$ cat config.mk
export PLATFORM = asap7
export DESIGN_NAME = mine_placer
export DESIGN_NICKNAME = d
export VERILOG_FILES = /design/src/rtl/mine_placer_pkg.sv /design/src/rtl/mine_placer_lfsr16.sv /design/src/rtl/mine_placer.sv
export SDC_FILE = /design/constraint.sdc
export NUM_CORES = 1
export LEC_CHECK = 0
export BUFFER_PORTS_ARGS = -buffer_cell BUFx2_ASAP7_75t_R
export CORE_UTILIZATION = 62
export CORNER = TC
export CTS_CLUSTER_SIZE = 30
export DETAILED_ROUTE_END_ITERATION = 10
export PLACE_DENSITY_LB_ADDON = 0.25
export SLEW_MARGIN = 20
export SYNTH_ARGS = -nofsm -noshare
export SYNTH_HDL_FRONTEND = slang
export SYNTH_SLANG_ARGS = --single-unit
$ cat constraint.sdc
# times in ps, capacitances in fF
create_clock -name clk -period 606 [get_ports clk]
set_input_delay 0 -clock clk [delete_from_list [all_inputs] [get_ports clk]]
set_output_delay 0 -clock clk [all_outputs]
set_load 1 [all_outputs]
$ cat src/rtl/mine_placer_pkg.sv
// Shared definitions for the mine placer: FSM states, mine marker,
// neighbour offset table and the LFSR step function.
package mine_pkg;

    typedef enum logic [2:0] {
        S_IDLE,
        S_PICK,
        S_CHECK,
        S_PLACE,
        S_NBR,
        S_DONE
    } state_e;

    // All-ones marker; the top slices it down to its cell width.
    localparam logic [31:0] MINE_CODE = 32'hFFFF_FFFF;

    localparam logic [15:0] LFSR_TAPS = 16'hB400;

    // Neighbour offsets, two's complement 2-bit, entry k at [k].
    // Row-major starting at (-1,-1):
    // k: 0:(-1,-1) 1:(0,-1) 2:(1,-1) 3:(-1,0) 4:(1,0) 5:(-1,1) 6:(0,1) 7:(1,1)
    localparam logic [7:0][1:0] NBR_DX = {2'b01, 2'b00, 2'b11, 2'b01,
                                          2'b11, 2'b01, 2'b00, 2'b11};
    localparam logic [7:0][1:0] NBR_DY = {2'b01, 2'b01, 2'b01, 2'b00,
                                          2'b00, 2'b11, 2'b11, 2'b11};

    // Galois right-shift step.
    function automatic logic [15:0] lfsr_step(input logic [15:0] v);
        return (v >> 1) ^ (v[0] ? LFSR_TAPS : 16'h0000);
    endfunction

endpackage

$ cat src/rtl/mine_placer_lfsr16.sv
// 16-bit Galois LFSR with seed load and step enable. A zero seed is
// replaced by 1 so the register can never lock up.
module lfsr16
    import mine_pkg::*;
(
    input  logic        clk,
    input  logic        reset,
    input  logic        load_i,
    input  logic [15:0] seed_i,
    input  logic        step_i,
    output logic [15:0] next_o
);

    logic [15:0] state_q;

    assign next_o = lfsr_step(state_q);

    // Seed load has priority over stepping.
    always_ff @(posedge clk or negedge reset) begin
        if (!reset)
            state_q <= 16'h0001;
        else if (load_i)
            state_q <= (seed_i == 16'h0000) ? 16'h0001 : seed_i;
        else if (step_i)
            state_q <= next_o;
    end

endmodule

$ cat src/rtl/mine_placer.sv
// Mine placer: picks pseudo-random cells, writes the mine marker and
// bumps the adjacency count of each in-bounds non-mine neighbour through
// a combinational read / synchronous write board port.
// Optional feature macro: SAFE_START_EN (keeps mines off the 3x3 area
// around safe_x/safe_y).
module mine_placer
    import mine_pkg::*;
#(
    parameter int WIDTH     = 8,
    parameter int HEIGHT    = 8,
    parameter int BUS_WIDTH = 8,
    parameter int NUM_MINES = 10,
    localparam int XW = (WIDTH  > 1) ? $clog2(WIDTH)  : 1,
    localparam int YW = (HEIGHT > 1) ? $clog2(HEIGHT) : 1
) (
    input  logic                 clk,
    input  logic                 reset,
    input  logic                 start,
    input  logic [15:0]          seed,
`ifdef SAFE_START_EN
    input  logic [XW-1:0]        safe_x,
    input  logic [YW-1:0]        safe_y,
`endif
    output logic                 busy,
    output logic                 done,
    output logic [XW-1:0]        rd_x,
    output logic [YW-1:0]        rd_y,
    input  logic [BUS_WIDTH-1:0] rd_value,
    output logic                 wr_en,
    output logic [XW-1:0]        wr_x,
    output logic [YW-1:0]        wr_y,
    output logic [BUS_WIDTH-1:0] wr_value
);

    localparam int CW = $clog2(WIDTH * HEIGHT) + 1;
    localparam logic [BUS_WIDTH-1:0] MINE   = MINE_CODE[BUS_WIDTH-1:0];
    localparam logic [CW-1:0]        NM     = NUM_MINES[CW-1:0];
    localparam logic [XW:0]          W_U    = WIDTH[XW:0];
    localparam logic [YW:0]          H_U    = HEIGHT[YW:0];
    localparam logic signed [XW+1:0] W_S    = WIDTH[XW+1:0];
    localparam logic signed [YW+1:0] H_S    = HEIGHT[YW+1:0];

    state_e        state_q, state_d;
    logic [XW-1:0] cx_q, cx_d;
    logic [YW-1:0] cy_q, cy_d;
    logic [2:0]    k_q, k_d;
    logic [CW-1:0] cnt_q, cnt_d;
    logic [CW-1:0] cnt_inc;

    logic          lfsr_load, lfsr_step_en;
    logic [15:0]   lfsr_next;
    logic          lfsr_unused;

    logic signed [XW+1:0] nx;
    logic signed [YW+1:0] ny;
    logic                 nbr_in;
    logic                 cand_oob;
    logic                 near_safe;

    lfsr16 u_lfsr (
        .clk    (clk),
        .reset  (reset),
        .load_i (lfsr_load),
        .seed_i (seed),
        .step_i (lfsr_step_en),
        .next_o (lfsr_next)
    );

    // Only the low coordinate fields are consumed.
    assign lfsr_unused = ^lfsr_next;

    assign cnt_inc  = cnt_q + CW'(1);
    assign cand_oob = ({1'b0, cx_q} >= W_U) || ({1'b0, cy_q} >= H_U);

    // Neighbour coordinate for offset k, widened and signed so edges
    // show up as negative or >= size instead of wrapping.
    assign nx = $signed({2'b00, cx_q}) + $signed({{XW{NBR_DX[k_q][1]}}, NBR_DX[k_q]});
    assign ny = $signed({2'b00, cy_q}) + $signed({{YW{NBR_DY[k_q][1]}}, NBR_DY[k_q]});
    assign nbr_in = !nx[XW+1] && (nx < W_S) && !ny[YW+1] && (ny < H_S);

`ifdef SAFE_START_EN
    logic [XW-1:0] sx_q, sx_d;
    logic [YW-1:0] sy_q, sy_d;
    logic          near_x, near_y;

    assign near_x = (cx_q == sx_q) ||
                    (({1'b0, cx_q} + 1'b1) == {1'b0, sx_q}) ||
                    (({1'b0, sx_q} + 1'b1) == {1'b0, cx_q});
    assign near_y = (cy_q == sy_q) ||
                    (({1'b0, cy_q} + 1'b1) == {1'b0, sy_q}) ||
                    (({1'b0, sy_q} + 1'b1) == {1'b0, cy_q});
    assign near_safe = near_x && near_y;

    // Safe cell is captured together with the seed on an accepted start.
    always_ff @(posedge clk or negedge reset) begin
        if (!reset) begin
            sx_q <= '0;
            sy_q <= '0;
        end else begin
            sx_q <= sx_d;
            sy_q <= sy_d;
        end
    end

    // Hold the safe cell except on an accepted start.
    always_comb begin
        sx_d = sx_q;
        sy_d = sy_q;
        if (state_q == S_IDLE && start) begin
            sx_d = safe_x;
            sy_d = safe_y;
        end
    end
`else
    assign near_safe = 1'b0;
`endif

    // State and datapath registers.
    always_ff @(posedge clk or negedge reset) begin
        if (!reset) begin
            state_q <= S_IDLE;
            cx_q    <= '0;
            cy_q    <= '0;
            k_q     <= '0;
            cnt_q   <= '0;
        end else begin
            state_q <= state_d;
            cx_q    <= cx_d;
            cy_q    <= cy_d;
            k_q     <= k_d;
            cnt_q   <= cnt_d;
        end
    end

    // Next-state and board port drive; all outputs idle at zero.
    always_comb begin
        state_d      = state_q;
        cx_d         = cx_q;
        cy_d         = cy_q;
        k_d          = k_q;
        cnt_d        = cnt_q;
        lfsr_load    = 1'b0;
        lfsr_step_en = 1'b0;
        busy         = (state_q != S_IDLE);
        done         = 1'b0;
        rd_x         = '0;
        rd_y         = '0;
        wr_en        = 1'b0;
        wr_x         = '0;
        wr_y         = '0;
        wr_value     = '0;
        unique case (state_q)
            S_IDLE: begin
                if (start) begin
                    lfsr_load = 1'b1;
                    cnt_d     = '0;
                    k_d       = '0;
                    state_d   = S_PICK;
                end
            end
            S_PICK: begin
                lfsr_step_en = 1'b1;
                cx_d         = lfsr_next[XW-1:0];
                cy_d         = lfsr_next[XW+YW-1:XW];
                state_d      = S_CHECK;
            end
            S_CHECK: begin
                rd_x = cx_q;
                rd_y = cy_q;
                if (cand_oob || near_safe || rd_value == MINE)
                    state_d = S_PICK;
                else
                    state_d = S_PLACE;
            end
            S_PLACE: begin
                wr_en    = 1'b1;
                wr_x     = cx_q;
                wr_y     = cy_q;
                wr_value = MINE;
                k_d      = '0;
                state_d  = S_NBR;
            end
            S_NBR: begin
                if (nbr_in) begin
                    rd_x = nx[XW-1:0];
                    rd_y = ny[YW-1:0];
                    if (rd_value != MINE) begin
                        wr_en    = 1'b1;
                        wr_x     = nx[XW-1:0];
                        wr_y     = ny[YW-1:0];
                        wr_value = rd_value + BUS_WIDTH'(1);
                    end
                end
                k_d = k_q + 3'd1;
                if (k_q == 3'd7) begin
                    cnt_d   = cnt_inc;
                    state_d = (cnt_inc == NM) ? S_DONE : S_PICK;
                end
            end
            S_DONE: begin
                done    = 1'b1;
                state_d = S_IDLE;
            end
            default: state_d = S_IDLE;
        endcase
    end

endmodule

# Word-level counts from Yosys, hierarchy flattened
# Memory sizes are Yosys's and may differ from the RTL's.
# Cells that the tools add are included.
[word_totals]
regBits = 35
romBits = 32
out_inout_bits = 23
word_cells = 78
mem_count = 2
[op_classes]
add_sub_neg = 5
magnitude_cmp = 3
eq_ne = 11
muxes = 36
bitwise_logic = 1
n_reduce_logical = 14
[mem_list]
columns = ["memory", "words", "word_bits", "read_ports", "rd_ports_with_merged_regs", "wr", "line", "source"]
rows = [
  ["(name not given)", 8, 2, 1, 0, 0, "mine_placer.sv:78", "assign ny = $signed({2'b00, cy_q}) + $signed({{YW{NBR_DY[k_q][1]}}, NBR_DY[k_q]});"],
  ["(name not given)", 8, 2, 1, 0, 0, "mine_placer.sv:77", "assign nx = $signed({2'b00, cx_q}) + $signed({{XW{NBR_DX[k_q][1]}}, NBR_DX[k_q]});"],
]
[op_table]
columns = ["cell", "count"]
rows = [
  ["$mux 16", 4],
  ["$mux 3", 10],
  ["$pmux 3 s2", 4],
  ["$logic_not 16->1", 1],
  ["$mux 8", 2],
  ["$pmux 8 s2", 1],
  ["$xor 15x16->16", 1],
  ["$pmux 3 s5", 1],
  ["$mux 7", 2],
  ["$pmux 7 s2", 1],
  ["$add 4x2->5", 2],
  ["$lt 5x5->1 const B", 2],
  ["$eq 3x3->1 const B", 3],
  ["$pmux 3 s3", 1],
  ["$add 8x1->8 const B", 1],
  ["$eq 8x8->1 const B", 1],
  ["$ne 8x8->1 const B", 1],
  ["$add 7x1->7 const B", 1],
  ["$eq 7x4->1 const B", 1],
  ["$eq 3x2->1 const B", 2],
  ["$mux 1", 6],
  ["$mux 2", 3],
  ["$reduce_bool 3->1", 2],
  ["$lt 3x4->1 const B", 1],
  ["10 further kinds", 16],
]

# Depth between registers and ports, before layout
# Gate-level depths: netlist (run 1).
[logic_depth]
depth_word = 9
mapped_depth = 11

# By module
# Synthesis (run 1) repeated with hierarchy kept, for this count alone.
[hier_totals]
cells_unflattened = 307
area_unflattened_um2 = 38.812
[by_module_without_submodules]
columns = ["mod", "instances", "cells_each", "area_per_inst_um2", "seq_area_each_um2"]
rows = [
  ["mine_placer", 1, 199, 24.932, 7.203],
  ["lfsr16", 1, 108, 13.880, 6.065],
]

# Least setup slack after synthesis (run 1)
# OpenSTA, ideal clock, no wires.
[synth_timing]
kind = "reg2out"
startpoint = "register k_q[2]"
endpoint = "output port rd_y[0]"
t_arrival_ps = 363.4
required_time_ps = 606.0
slack_ps = 242.6
path_stages_with_launch = 12
n_path_buf = 2
path_cell_list = "DFFASRHQNx1 BUFx6f INVx1 AND3x1 NOR3x1 FAx1 AND2x2 AOI211x1 OA211x2 BUFx6f OA211x2 AO21x2"
[synth_via]
elab_chain_cells = 9
[synth_lines]
columns = ["element", "line", "source"]
rows = [
  ["from (decl)", "mine_placer.sv:46", "logic [2:0] k_q, k_d;"],
  ["from (signal assigned)", "mine_placer.sv:130", "k_q <= k_d;"],
  ["$mem_v2 8x2", "n/a", ""],
  ["$mux 2 (not written as such)", "mine_placer.sv:77", ""],
  ["$add 4x2->5", "mine_placer.sv:77", ""],
  ["$lt 5x5->1 / $logic_not 1->1 (equally long branches)", "mine_placer.sv:79", "assign nbr_in = !nx[XW+1] && (nx < W_S) && !ny[YW+1] && (ny < H_S);"],
  ["$logic_and 1x1->1 (3 in a row)", "mine_placer.sv:79", ""],
  ["$mux 3 *", "mine_placer.sv:184", "if (nbr_in) begin"],
  ["$pmux 3 s2 *", "mine_placer.sv:152", "unique case (state_q)"],
  ["to (decl)", "mine_placer.sv:27", "output logic [YW-1:0] rd_y,"],
]
# Every way passes the cells marked *; elsewhere a longest branch is shown, timed or not. The select of a mux whose other input is x is not followed.

# Worst setup path after layout (run 1)
[layout_timing]
startpoint = "register k_q[2]"
endpoint = "output port wr_x[1]"
[layout_via]
elab_chain_cells = 9
[layout_lines]
columns = ["element", "line", "source"]
rows = [
  ["$mem_v2 8x2", "n/a", ""],
  ["$mux 2 (not written as such)", "mine_placer.sv:77", ""],
  ["$add 4x2->5", "mine_placer.sv:77", ""],
  ["$lt 5x5->1 / $logic_not 1->1 (equally long branches)", "mine_placer.sv:79", ""],
  ["$logic_and 1x1->1 (3 in a row)", "mine_placer.sv:79", ""],
  ["$mux 3 *", "mine_placer.sv:184", ""],
  ["$pmux 3 s2 *", "mine_placer.sv:152", ""],
  ["to (decl)", "mine_placer.sv:30", "output logic [XW-1:0] wr_x,"],
]
# Marks and branches as above.

==> summary.md, run 1 <==
| Metric | Value |
|---|---|
| Area contributors post-synth | DFFASRHQNx1 (35%), AO21x1 (8.4%), NAND2x1 (4.2%) |
| Logic pwr share | 62.0% |
| Switching Share | 41.3% |
| CTS tree | built |
| Max Clk Rate | 2.04 GHz |
| Worst Hold Margin | 2.03 ps |
| First-pass iteration count of the detailed router | 4 |
| Die area | 95.7 sq um |
| Worst Path Max Fanout | 14 |
| Pin count of the biggest net entering global routing | 35 |
| Total track usage | 10.3% |
| Yosys cell types | 34 |
| GRT busiest layer | M2 |
| Max clock buf depth | 2 |
| Post-Synthesis Cells | 281 |
| Iter 0 DRT Violations | 68 |
| Largest area contributor in the netlist | DFFASRHQNx1 |
| Worst R2R Setup Slack | 224 ps |
| Core Region | 58.4 sq um |
| Outcome | finished, final reports clean |
| Setup TNS | 0 ps |
| Register area | 13.3 sq um |
| Ports | 50 |
| Post-synth top cells | AO21x1 (36), DFFASRHQNx1 (35), INVx1 (25) |
| FF-to-FF End | u_lfsr.state_q[14] |
| CTS Sinks | 35 |
| XOR/XNOR share of the synthesized area | 6.41% |
| Vias per inst | 6.78 |
| M4 Usage GRT | 2.76% |
| Count leader, synth | AO21x1 |
| Fin Clk Skew | 6.52 ps |
| Final Critical Period | 490 ps |
| Yosys reg bits | 35 |
| Fin area | 47.0 sq um |
| Int Pwr | 281 uW |
| Switching power | 198 uW |
| Pwr dens | 10200 nW/um^2 |
| Post-synth top area share | 35.3% |
| Multi-input gate area | 21.3 sq um |
| Vias in the first global route | 2871 |
| WL final | 784 microns |
| Compound-Gate Fraction of Synth Area | 26.1% |
| Worst-path clk slew | 36 ps |
| Starting Density | 64.3% |
| Max Transition Viols Final | 0 |
| Critical Path Sink Type | primary output |
| Overflow after GRT | 0 |
| PortBufs | 49 |
| Number of remaining DRC errors | 0 |
| Post-synthesis simple-gate area fraction | 23.1% |
| Syn Area/Cell | 0.134 sq um |
| Crit path kind | register to primary output |
| Adder-cell share of the synthesized area | 1.09% |
| Final setup fails | 0 |
| Largest family of logic cells by synthesized area | compound AO/OA/AOI/OAI gates |
| Final net count | 434 |
| Slew of the pin with the lowest slew margin | 178 ps |
| Hold endpoint | u_lfsr.state_q[11] |
| Lkg Pwr | 0.0346 uW |
| Start point of the worst hold path | seed[11] |
| Die Y | 9.78 microns |
| Min-delay worst type | primary input to register |
| R2r startpoint | state_q[2] |
| H-tree depth | 2 |
| Area Growth Syn to Fin | 25.2% |
| Global placer's final weighted congestion | 0.552 |
| Ys async rst share | 100% |
| Worst skew pair latency | 54 ps |
| Fillers | 268 |
| Grt M2 use | 22.6% |
| Resize count post-CTS | 0 |
| Routed length per instance | 1.70 microns |
| Yosys synthesis warning count | 1 |
| Period utilization | 80.9% |
| Peak supply drop | 0.00265 V |
| Max-slew headroom | 44.2% |
| Post-DRT Antenna Nets | 0 |
| Sequential share of power | 29.2% |
| Global-route wire length before repair | 1.31 mm |
| Ant diodes | 0 |
| Site row count | 28 |
| TritonCTS buffer count | 5 |
| Register area share after synthesis | 35.3% |
| Max-cap viol count | 0 |
| Startpoint types | register |
| GR Layer Usage M3 | 21.6% |
| Hold Fails Final Rpt | 0 |
| Hold path cells | 4 |
| Root Driver | BUFx2 |
| Vias | 3132 |
| Hpwl dp | 513 microns |
| Share of cells above drive strength 1 | 41.4% |
| CP Data Required Time | 606 ps |
| Area after DPL | 42.4 sq um |
| Clock power frac | 8.8% |
| Chip width | 9.78 microns |
| Worst Path Arrival | 490 ps |
| Netlist area before placement | 37.5 sq um |
| Commonest register cell after synthesis | DFFASRHQNx1 |
| R2R depth | 6 |
| RSZ-0062 raised after global routing | false |
[critical path, stage by stage, from the launching register on]
cell and delay [ps]:
DFFASRHQNx1 94, INVx1 38, AND3x1 44, NOR3x1 24, FAx1 32, AND2x2 30, AOI211x1 16, OA211x2 58
AND2x2 41, AO32x1 36, BUFx2 21
[worst max path at each step]
stage            from  slack (ps)  cells after the start  endpoint
2_1_floorplan  k_q[2]         243                     11   rd_y[0]
3_3_place_gp   k_q[2]         194                     10   wr_x[1]
3_5_place_dp   k_q[2]         185                     10   wr_x[1]
4_1_cts        k_q[2]         119                     10   wr_x[1]
5_1_grt        k_q[2]          97                     10   wr_y[1]
6_report       k_q[2]         116                     10   wr_x[1]
[layer usage]
layer,routed length [microns],vias up
M7,0,-
M6,0,0
M5,23,0
M4,89,23
M3,402,241
M2,269,1664
M1,-,1204
[power by group through the flow]
stage          Sequential (uW)  Combinational [uW]  Clock (uW)
2_1_floorplan              126                 243           0
6_report                   140                 297        42.2
3_3_place_gp               141                 261           0
4_1_cts                    139                 294        42.2
5_1_grt                    142                 311        43.7
3_5_place_dp               141                 263           0
[registers in the layout, indices dropped and copies added, names as in the netlist]
signal	flops
cx_q	3
cy_q	3
k_q	3
cnt_q	7
state_q	3
u_lfsr.state_q	16
[stage by stage]
step	worst slack (ps)	total power, uW	util (%)	instances
floorplan	243	369	-	315
global placement	194	402	72.7	401
detailed placement	185	405	72.7	401
CTS	119	476	80.5	462
global route	97.1	496	80.5	462
finish	116	479	80.5	462
[timing repair]
action,4_1_cts,5_1_grt
endpoints found under the hold margin,52,0
hold buffers,53,0
setup buffers,0,0
[layout by cell type (no fill, tap or decap), types with 3 or more instances in the layout]
cell type,Yosys,layout
AOI21x1,10,10
AOI211x1,6,6
NAND2x1,18,18
AND2x2,16,16
OAI21x1,5,5
AND3x1,17,17
OR2x2,3,3
AND4x1,7,7
XOR2x2,7,7
OA21x2,9,9
OR5x1,3,3
OR4x1,4,4
AO21x1,36,36
NOR2x1,8,8
OA211x2,10,10
AO221x1,3,3
TIEHIx1,1,35
DFFASRHQNx1,35,35
BUFx2,11,107
OR3x1,12,12
XNOR2x2,8,8
AO32x1,7,7
INVx1,25,25
[area by class of cell]
type                    count  share of cell area, %
multi-input cells         200                   45.2
flip-flops and latches     35                   28.2
repair buffers            102                   15.8
well taps                  56                   3.47
tie cells                  35                   3.26
inverters                  26                   2.45
clock buffers               6                   1.21
clock inverters             2                  0.372
[logic make-up (layout without fill, tap and decap cells)]
| group | Yosys count | in the layout |
|---|---|---|
| other | 1 | 35 |
| XOR/XNOR | 15 | 15 |
| AO/OA/AOI/OAI | 90 | 90 |
| adder cells (fa/ha/maj) | 2 | 2 |
| AND/OR/NAND/NOR | 93 | 93 |
| flip-flops | 35 | 35 |
| buffers and inverters | 45 | 136 |
Power figures use the tool's default switching activity.
==> run 2, diff against run 1 <==
CORE_UTILIZATION = 52   (was 62)
clock period = 410 ps   (was 606 ps; I/O delays follow)
==> summary.md, run 2 (same netlist as run 1, synthesis figures left out) <==
| Metric | Value |
|---|---|
| Outcome | finished with violations (was finished, final reports clean) |
| Failing checks | negative setup slack |
| CP Data Required Time | 410 ps (was 606 ps) |
| Worst Path Arrival | 423 ps (was 490 ps) |
| Fin util | 71.2% (was 80.5%) |
| Vias in the first global route | 2873 (was 2871) |
| Commonest non-fill, non-tap cell in the layout | BUFx2 (unchanged) |
| Worst setup margin | -12.7 ps (was 116 ps) |
| Chip width | 10.5 microns (was 9.78 microns) |
| Inst Count DP | 412 (was 401) |
| CTS tree | built (unchanged) |
| Worst skew pair latency | 55 ps (was 54 ps) |
| CP cell instances | BUFx3, AND3x1, OR3x1, FAx1, INVx1, NAND2x1, OA211x2, AND5x1, OR3x1, BUFx3 (was INVx1, AND3x1, NOR3x1, FAx1, AND2x2, AOI211x1, OA211x2, AND2x2, AO32x1, BUFx2) |
| Largest register FFs | 16 (unchanged) |
| PortBufs | 49 (unchanged) |
| Final setup fails | 19 (was 0) |
| Critical path depth | 10 (unchanged) |
| CP top delay family | simple AND/OR/NAND/NOR gates (unchanged) |
| Max-cap viol count | 0 (unchanged) |
| Final Critical Period | 423 ps |
| M4 wire length | 80 microns (was 89 microns) |
| Total track usage | 9.02% (was 10.3%) |
| Final net count | 462 (was 434) |
| Hold path cells | 4 (unchanged) |
| WL final | 801 microns (was 784 microns) |
| Switching Share | 39.7% (was 41.3%) |
| CTS Sinks | 35 (unchanged) |
| Start point of the worst hold path | seed[11] (unchanged) |
| Clock power frac | 8.1% (was 8.8%) |
| Routed length per instance | 1.61 microns (was 1.70 microns) |
| WL M3 | 404 microns (was 402 microns) |
| Wire length on M2 | 302 microns (was 269 microns) |
| Pwr dens | 15300 nW/um^2 (was 10200 nW/um^2) |
| Vias | 3233 (was 3132) |
| Worst Path Max Fanout | 7 (was 14) |
| Max clock buf depth | 2 (unchanged) |
| Max-slew headroom | 51.2% (was 44.2%) |
| Hpwl dp | 518 microns (was 513 microns) |
| H-tree depth | 2 (unchanged) |
| Period utilization | 103% |
| Top reg by flops | u_lfsr.state_q (unchanged) |
| Fin Clk Skew | 6.99 ps (was 6.52 ps) |
| Ant diodes | 0 (unchanged) |
| Vias per inst | 6.52 (was 6.78) |
| Iter 0 DRT Violations | 145 (was 68) |
| Crit-path max cell delay | 81 ps (was 94 ps) |
| Int Pwr | 462 uW (was 281 uW) |
| R2r startpoint | state_q[0] (was state_q[2]) |
| Buffers & Inverters on Critical Path | 3 (was 2) |
| Max Clk Rate | 2.37 GHz |
| Crit path launch | k_q[1] (was k_q[2]) |
| CP max-delay cell | DFFASRHQNx1 (unchanged) |
| Crit path kind | register to primary output (unchanged) |
| Logic pwr share | 66.3% (was 62.0%) |
| Die area | 110 sq um (was 95.7 sq um) |
| Ports | 50 (unchanged) |
| Site row count | 31 (was 28) |
| Starting Density | 53.2% (was 64.3%) |
| Root Driver | BUFx2 (unchanged) |
| Fillers | 388 (was 268) |
| Startpoint types | register (unchanged) |
| Slew of the pin with the lowest slew margin | 156 ps (was 178 ps) |
| Worst-path clk slew | 35 ps (was 36 ps) |
| Sequential share of power | 25.6% (was 29.2%) |
| Top Registers | u_lfsr.state_q (16), cnt_q (7) (unchanged) |
| Lkg Pwr | 0.0406 uW (was 0.0346 uW) |
| RSZ-0062 raised after global routing | true (was false) |
| Pin count of the biggest net entering global routing | 35 (unchanged) |
| Max Transition Viols Final | 0 (unchanged) |
| Critical Path Sink Type | primary output (unchanged) |
| Number of remaining DRC errors | 0 (unchanged) |
| Layout Cells excl Fill | 496 (was 462) |
| Share of cells above drive strength 1 | 45.9% (was 41.4%) |
| Global placer's final weighted congestion | 0.535 (was 0.552) |
| Core Region | 70.5 sq um (was 58.4 sq um) |
| Peak supply drop | 0.00429 V (was 0.00265 V) |
| Min-delay worst type | primary input to register (unchanged) |
| Die Y | 10.5 microns (was 9.78 microns) |
| Hold Fails Final Rpt | 0 (unchanged) |
| First-pass iteration count of the detailed router | 4 (unchanged) |
| Post-DRT Antenna Nets | 0 (unchanged) |
| Area Growth Syn to Fin | 33.8% (was 25.2%) |
| TritonCTS buffer count | 5 (unchanged) |
| Commonest cells after routing, fill and taps aside | BUFx2 (89), BUFx3 (45), AO21x1 (36) (was BUFx2 (107), AO21x1 (36), DFFASRHQNx1 (35), TIEHIx1 (35), INVx1 (25)) |
| Switching power | 305 uW (was 198 uW) |
| Global-route wire length before repair | 1.33 mm (was 1.31 mm) |
| R2R depth | 6 (unchanged) |
| Overflow after GRT | 0 (unchanged) |
## run 2: power groups by stage
stage	clock network [uW]	registers, uW	logic, uW
finish	61.9	196	509
global placement	0	200	402
global route	65.4	200	533
CTS	62.5	196	485
detailed placement	0	201	405
floorplan	0	187	359
## run 2: worst paths after layout
check | to | slack (ps)
min in group asynchronous | u_lfsr.state_q[0] | 9
setup / recovery | wr_x[2] | -13
hold reg to reg | cy_q[1] | 63
setup reg to reg | u_lfsr.state_q[5] | 91
hold / removal | u_lfsr.state_q[11] | 4
max in group asynchronous | cnt_q[6] | 321
## run 2: layout make-up
cell class                      instances  area (sq um)  area share [%]
Multi-Input combinational cell        201          21.6            43.1
Tie cell                               35          1.53            3.05
Sequential cell                        35          13.3            26.4
Tap cell                               62          1.81            3.60
Clock buffer                            6         0.569            1.13
Clock inverter                          2         0.175           0.348
Timing Repair Buffer                  129          10.1            20.0
Inverter                               26          1.18            2.35
## run 2: worst register-to-register path, stage delays in order (launching register included)
cell         delay (ps)
DFFASRHQNx1          95
INVx1                34
AND3x1               82
AND2x2               45
AOI211x1             13
AO21x1               27
BUFx2                20
## run 2: per-stage QoR
step           worst slack [ps]  total power, uW  cell area [sq um]  hold WS (ps)  setup TNS [ps]
6_report                  -12.7              767               50.2          3.53            -103
5_1_grt                   -24.1              798               50.2         0.772            -334
4_1_cts                   -4.98              744               49.3         0.542           -25.7
3_5_place_dp               15.2              606               43.0          26.1               0
3_3_place_gp               21.4              602               43.0          26.1               0
2_1_floorplan              46.6              546               39.0         -26.7               0
## run 2: timing repair
item                       4_1_cts  5_1_grt
setup endpoints to repair       21       19
hold endpoints to repair        52        2
cloned                           1        0
hold buffers                    52        2
setup buffers                   15        6
gates resized for setup         10       15
pin swaps                       14        9
## run 2: metal layers
layer	track usage [%]	part of all wire, %	up-vias
M7	0	0	-
M4	2.57	10	17
M2	21.0	38	1745
M6	0	0	0
M5	1.84	1.6	0
M1	-	-	1262
M3	18.4	50	209
==> run 3, diff against run 2 <==
SKIP_LAST_GASP = 1   (was default)
==> summary.md, run 3 (same netlist as run 1, synthesis figures left out) <==
| Metric | Value |
|---|---|
| Crit path kind | register to primary output (unchanged) |
| Critical Path Sink Type | primary output (unchanged) |
| Ant diodes | 0 (unchanged) |
| Period utilization | 104% (was 103%) |
| Starting Density | 53.2% (unchanged) |
| Layout Cells excl Fill | 498 (was 496) |
| Chip width | 10.5 microns (unchanged) |
| First-pass iteration count of the detailed router | 4 (unchanged) |
| Slew of the pin with the lowest slew margin | 153 ps (was 156 ps) |
| Worst Path Max Fanout | 8 (was 7) |
| Final setup fails | 19 (unchanged) |
| Peak supply drop | 0.00427 V (was 0.00429 V) |
| CTS tree | built (unchanged) |
| Inst Count DP | 412 (unchanged) |
| Vias in the first global route | 2873 (unchanged) |
| Max Clk Rate | 2.34 GHz (was 2.37 GHz) |
| RSZ-0062 raised after global routing | true (unchanged) |
| H-tree depth | 2 (unchanged) |
| Max clock buf depth | 2 (unchanged) |
| Top reg by flops | u_lfsr.state_q (unchanged) |
| Max Transition Viols Final | 0 (unchanged) |
| Failing checks | negative setup slack (unchanged) |
| Worst skew pair latency | 54 ps (was 55 ps) |
| Site row count | 31 (unchanged) |
| CTS Sinks | 35 (unchanged) |
| PortBufs | 49 (unchanged) |
| R2R depth | 6 (unchanged) |
| Largest register FFs | 16 (unchanged) |
| Wire length on M2 | 303 microns (was 302 microns) |
| Die area | 110 sq um (unchanged) |
| Core Region | 70.5 sq um (unchanged) |
| Worst R2R Setup Slack | 93 ps (was 91 ps) |
| Fillers | 390 (was 388) |
| WL final | 810 microns (was 801 microns) |
| Total track usage | 9.02% (unchanged) |
| Hpwl dp | 518 microns (unchanged) |
| Overflow after GRT | 0 (unchanged) |
| Routed length per instance | 1.63 microns (was 1.61 microns) |
| Global-route wire length before repair | 1.33 mm (unchanged) |
| Pin count of the biggest net entering global routing | 35 (unchanged) |
| Commonest non-fill, non-tap cell in the layout | BUFx2 (unchanged) |
| Hold Fails Final Rpt | 0 (unchanged) |
| Iter 0 DRT Violations | 170 (was 145) |
| Startpoint types | register (unchanged) |
| Total Power | 766 uW (was 767 uW) |
| Crit path launch | k_q[1] (unchanged) |
| Worst setup path endpoint | wr_x[2] (unchanged) |
| Outcome | finished with violations (unchanged) |
| WL M3 | 413 microns (was 404 microns) |
| Max-cap viol count | 0 (unchanged) |
| Worst-path clk slew | 35 ps (about the same) |
| CP Data Required Time | 410 ps (about the same) |
| R2r startpoint | state_q[0] (unchanged) |
| Final Critical Period | 427 ps (was 423 ps) |
| Global placer's final weighted congestion | 0.535 (unchanged) |
| Ports | 50 (unchanged) |
| Top Registers | u_lfsr.state_q (16), cnt_q (7) (unchanged) |
| Area Growth Syn to Fin | 34.0% (was 33.8%) |
| Vias per inst | 6.51 (was 6.52) |
| Max-slew headroom | 52.1% (was 51.2%) |
| Top layer in use | M5 (unchanged) |
| Final net count | 464 (was 462) |
| Vias | 3240 (was 3233) |
| FF-to-FF End | u_lfsr.state_q[5] (unchanged) |
| Worst setup margin | -16.5 ps (was -12.7 ps) |
| Share of cells above drive strength 1 | 46.1% (was 45.9%) |
| Root Driver | BUFx2 (unchanged) |
| Commonest cells after routing, fill and taps aside | BUFx2 (96), BUFx3 (39), AO21x1 (36) (was BUFx2 (89), BUFx3 (45), AO21x1 (36)) |
| Number of remaining DRC errors | 0 (unchanged) |
| Post-DRT Antenna Nets | 0 (unchanged) |
| Pwr dens | 15200 nW/um^2 (was 15300 nW/um^2) |
| Worst Path Arrival | 427 ps (was 423 ps) |
| TritonCTS buffer count | 5 (unchanged) |
| Die Y | 10.5 microns (unchanged) |
| Min-delay worst type | primary input to register (unchanged) |
| Lkg Pwr | 0.0405 uW (was 0.0406 uW) |
| M4 wire length | 79 microns (was 80 microns) |
| Fin Clk Skew | 5.65 ps (was 6.99 ps) |
## run 3: how the worst min path moves through the flow
stage,start,end,slack (ps),cells past startpoint
after floorplan,reset,u_lfsr.state_q[0],-27,0
after global routing,seed[11],u_lfsr.state_q[11],0.8,4
after global placement,seed[13],u_lfsr.state_q[13],26,2
after CTS,seed[14],u_lfsr.state_q[14],0.5,4
final,seed[11],u_lfsr.state_q[11],3,4
after detailed placement,seed[1],u_lfsr.state_q[1],26,2
## run 3: through the flow
step	worst slack (ps)	TNS, ps	hold WS [ps]	utilization (%)	area, sq um
2_1_floorplan	46.6	0	-26.7	-	39.0
3_3_place_gp	21.4	0	26.1	61.0	43.0
3_5_place_dp	15.2	0	26.1	61.0	43.0
4_1_cts	-5.18	-27.7	0.542	69.9	49.3
5_1_grt	-26.6	-396	0.772	71.3	50.3
6_report	-16.5	-173	3.49	71.3	50.3
## run 3: report_power, final
part           switching [uW]  internal [uW]
registers                45.2            151
logic                     223            284
clock network            36.8           25.0
total                     305            460
## run 3: final cells by class
class / instances / area, sq um / share of cell area [%]
Multi-Input combinational cell: 202 / 21.7 / 43.2
Sequential cell: 35 / 13.3 / 26.4
Timing Repair Buffer: 130 / 10.0 / 20.0
Tap cell: 62 / 1.81 / 3.59
Tie cell: 35 / 1.53 / 3.04
Inverter: 26 / 1.18 / 2.35
Clock buffer: 6 / 0.569 / 1.13
Clock inverter: 2 / 0.175 / 0.348
## run 3: repair_timing
item | CTS | global route
setup endpoints to repair | 21 | 19
cloned | 1 | 1
endpoints found under the hold margin | 52 | 2
setup buffers | 15 | 7
resized for setup | 8 | 10
hold buffers | 52 | 2
pin swaps | 14 | 9
## run 3: per-layer routing
metal  up-vias  track usage [%]
M2        1757             21.0
M1        1267                -
M7           -                0
M5           0             1.84
M3         197             18.4
M4          19             2.57
M6           0                0
## run 3: critical path, cell delays in order, from the launching register on
cell and delay, ps:
DFFASRHQNx1 81, BUFx3 34, AND3x1 21, OR3x1 37
FAx1 31, INVx1 23, NAND2x1 20, OA211x2 44
AND5x1 44, OR3x1 17, BUFx3 17
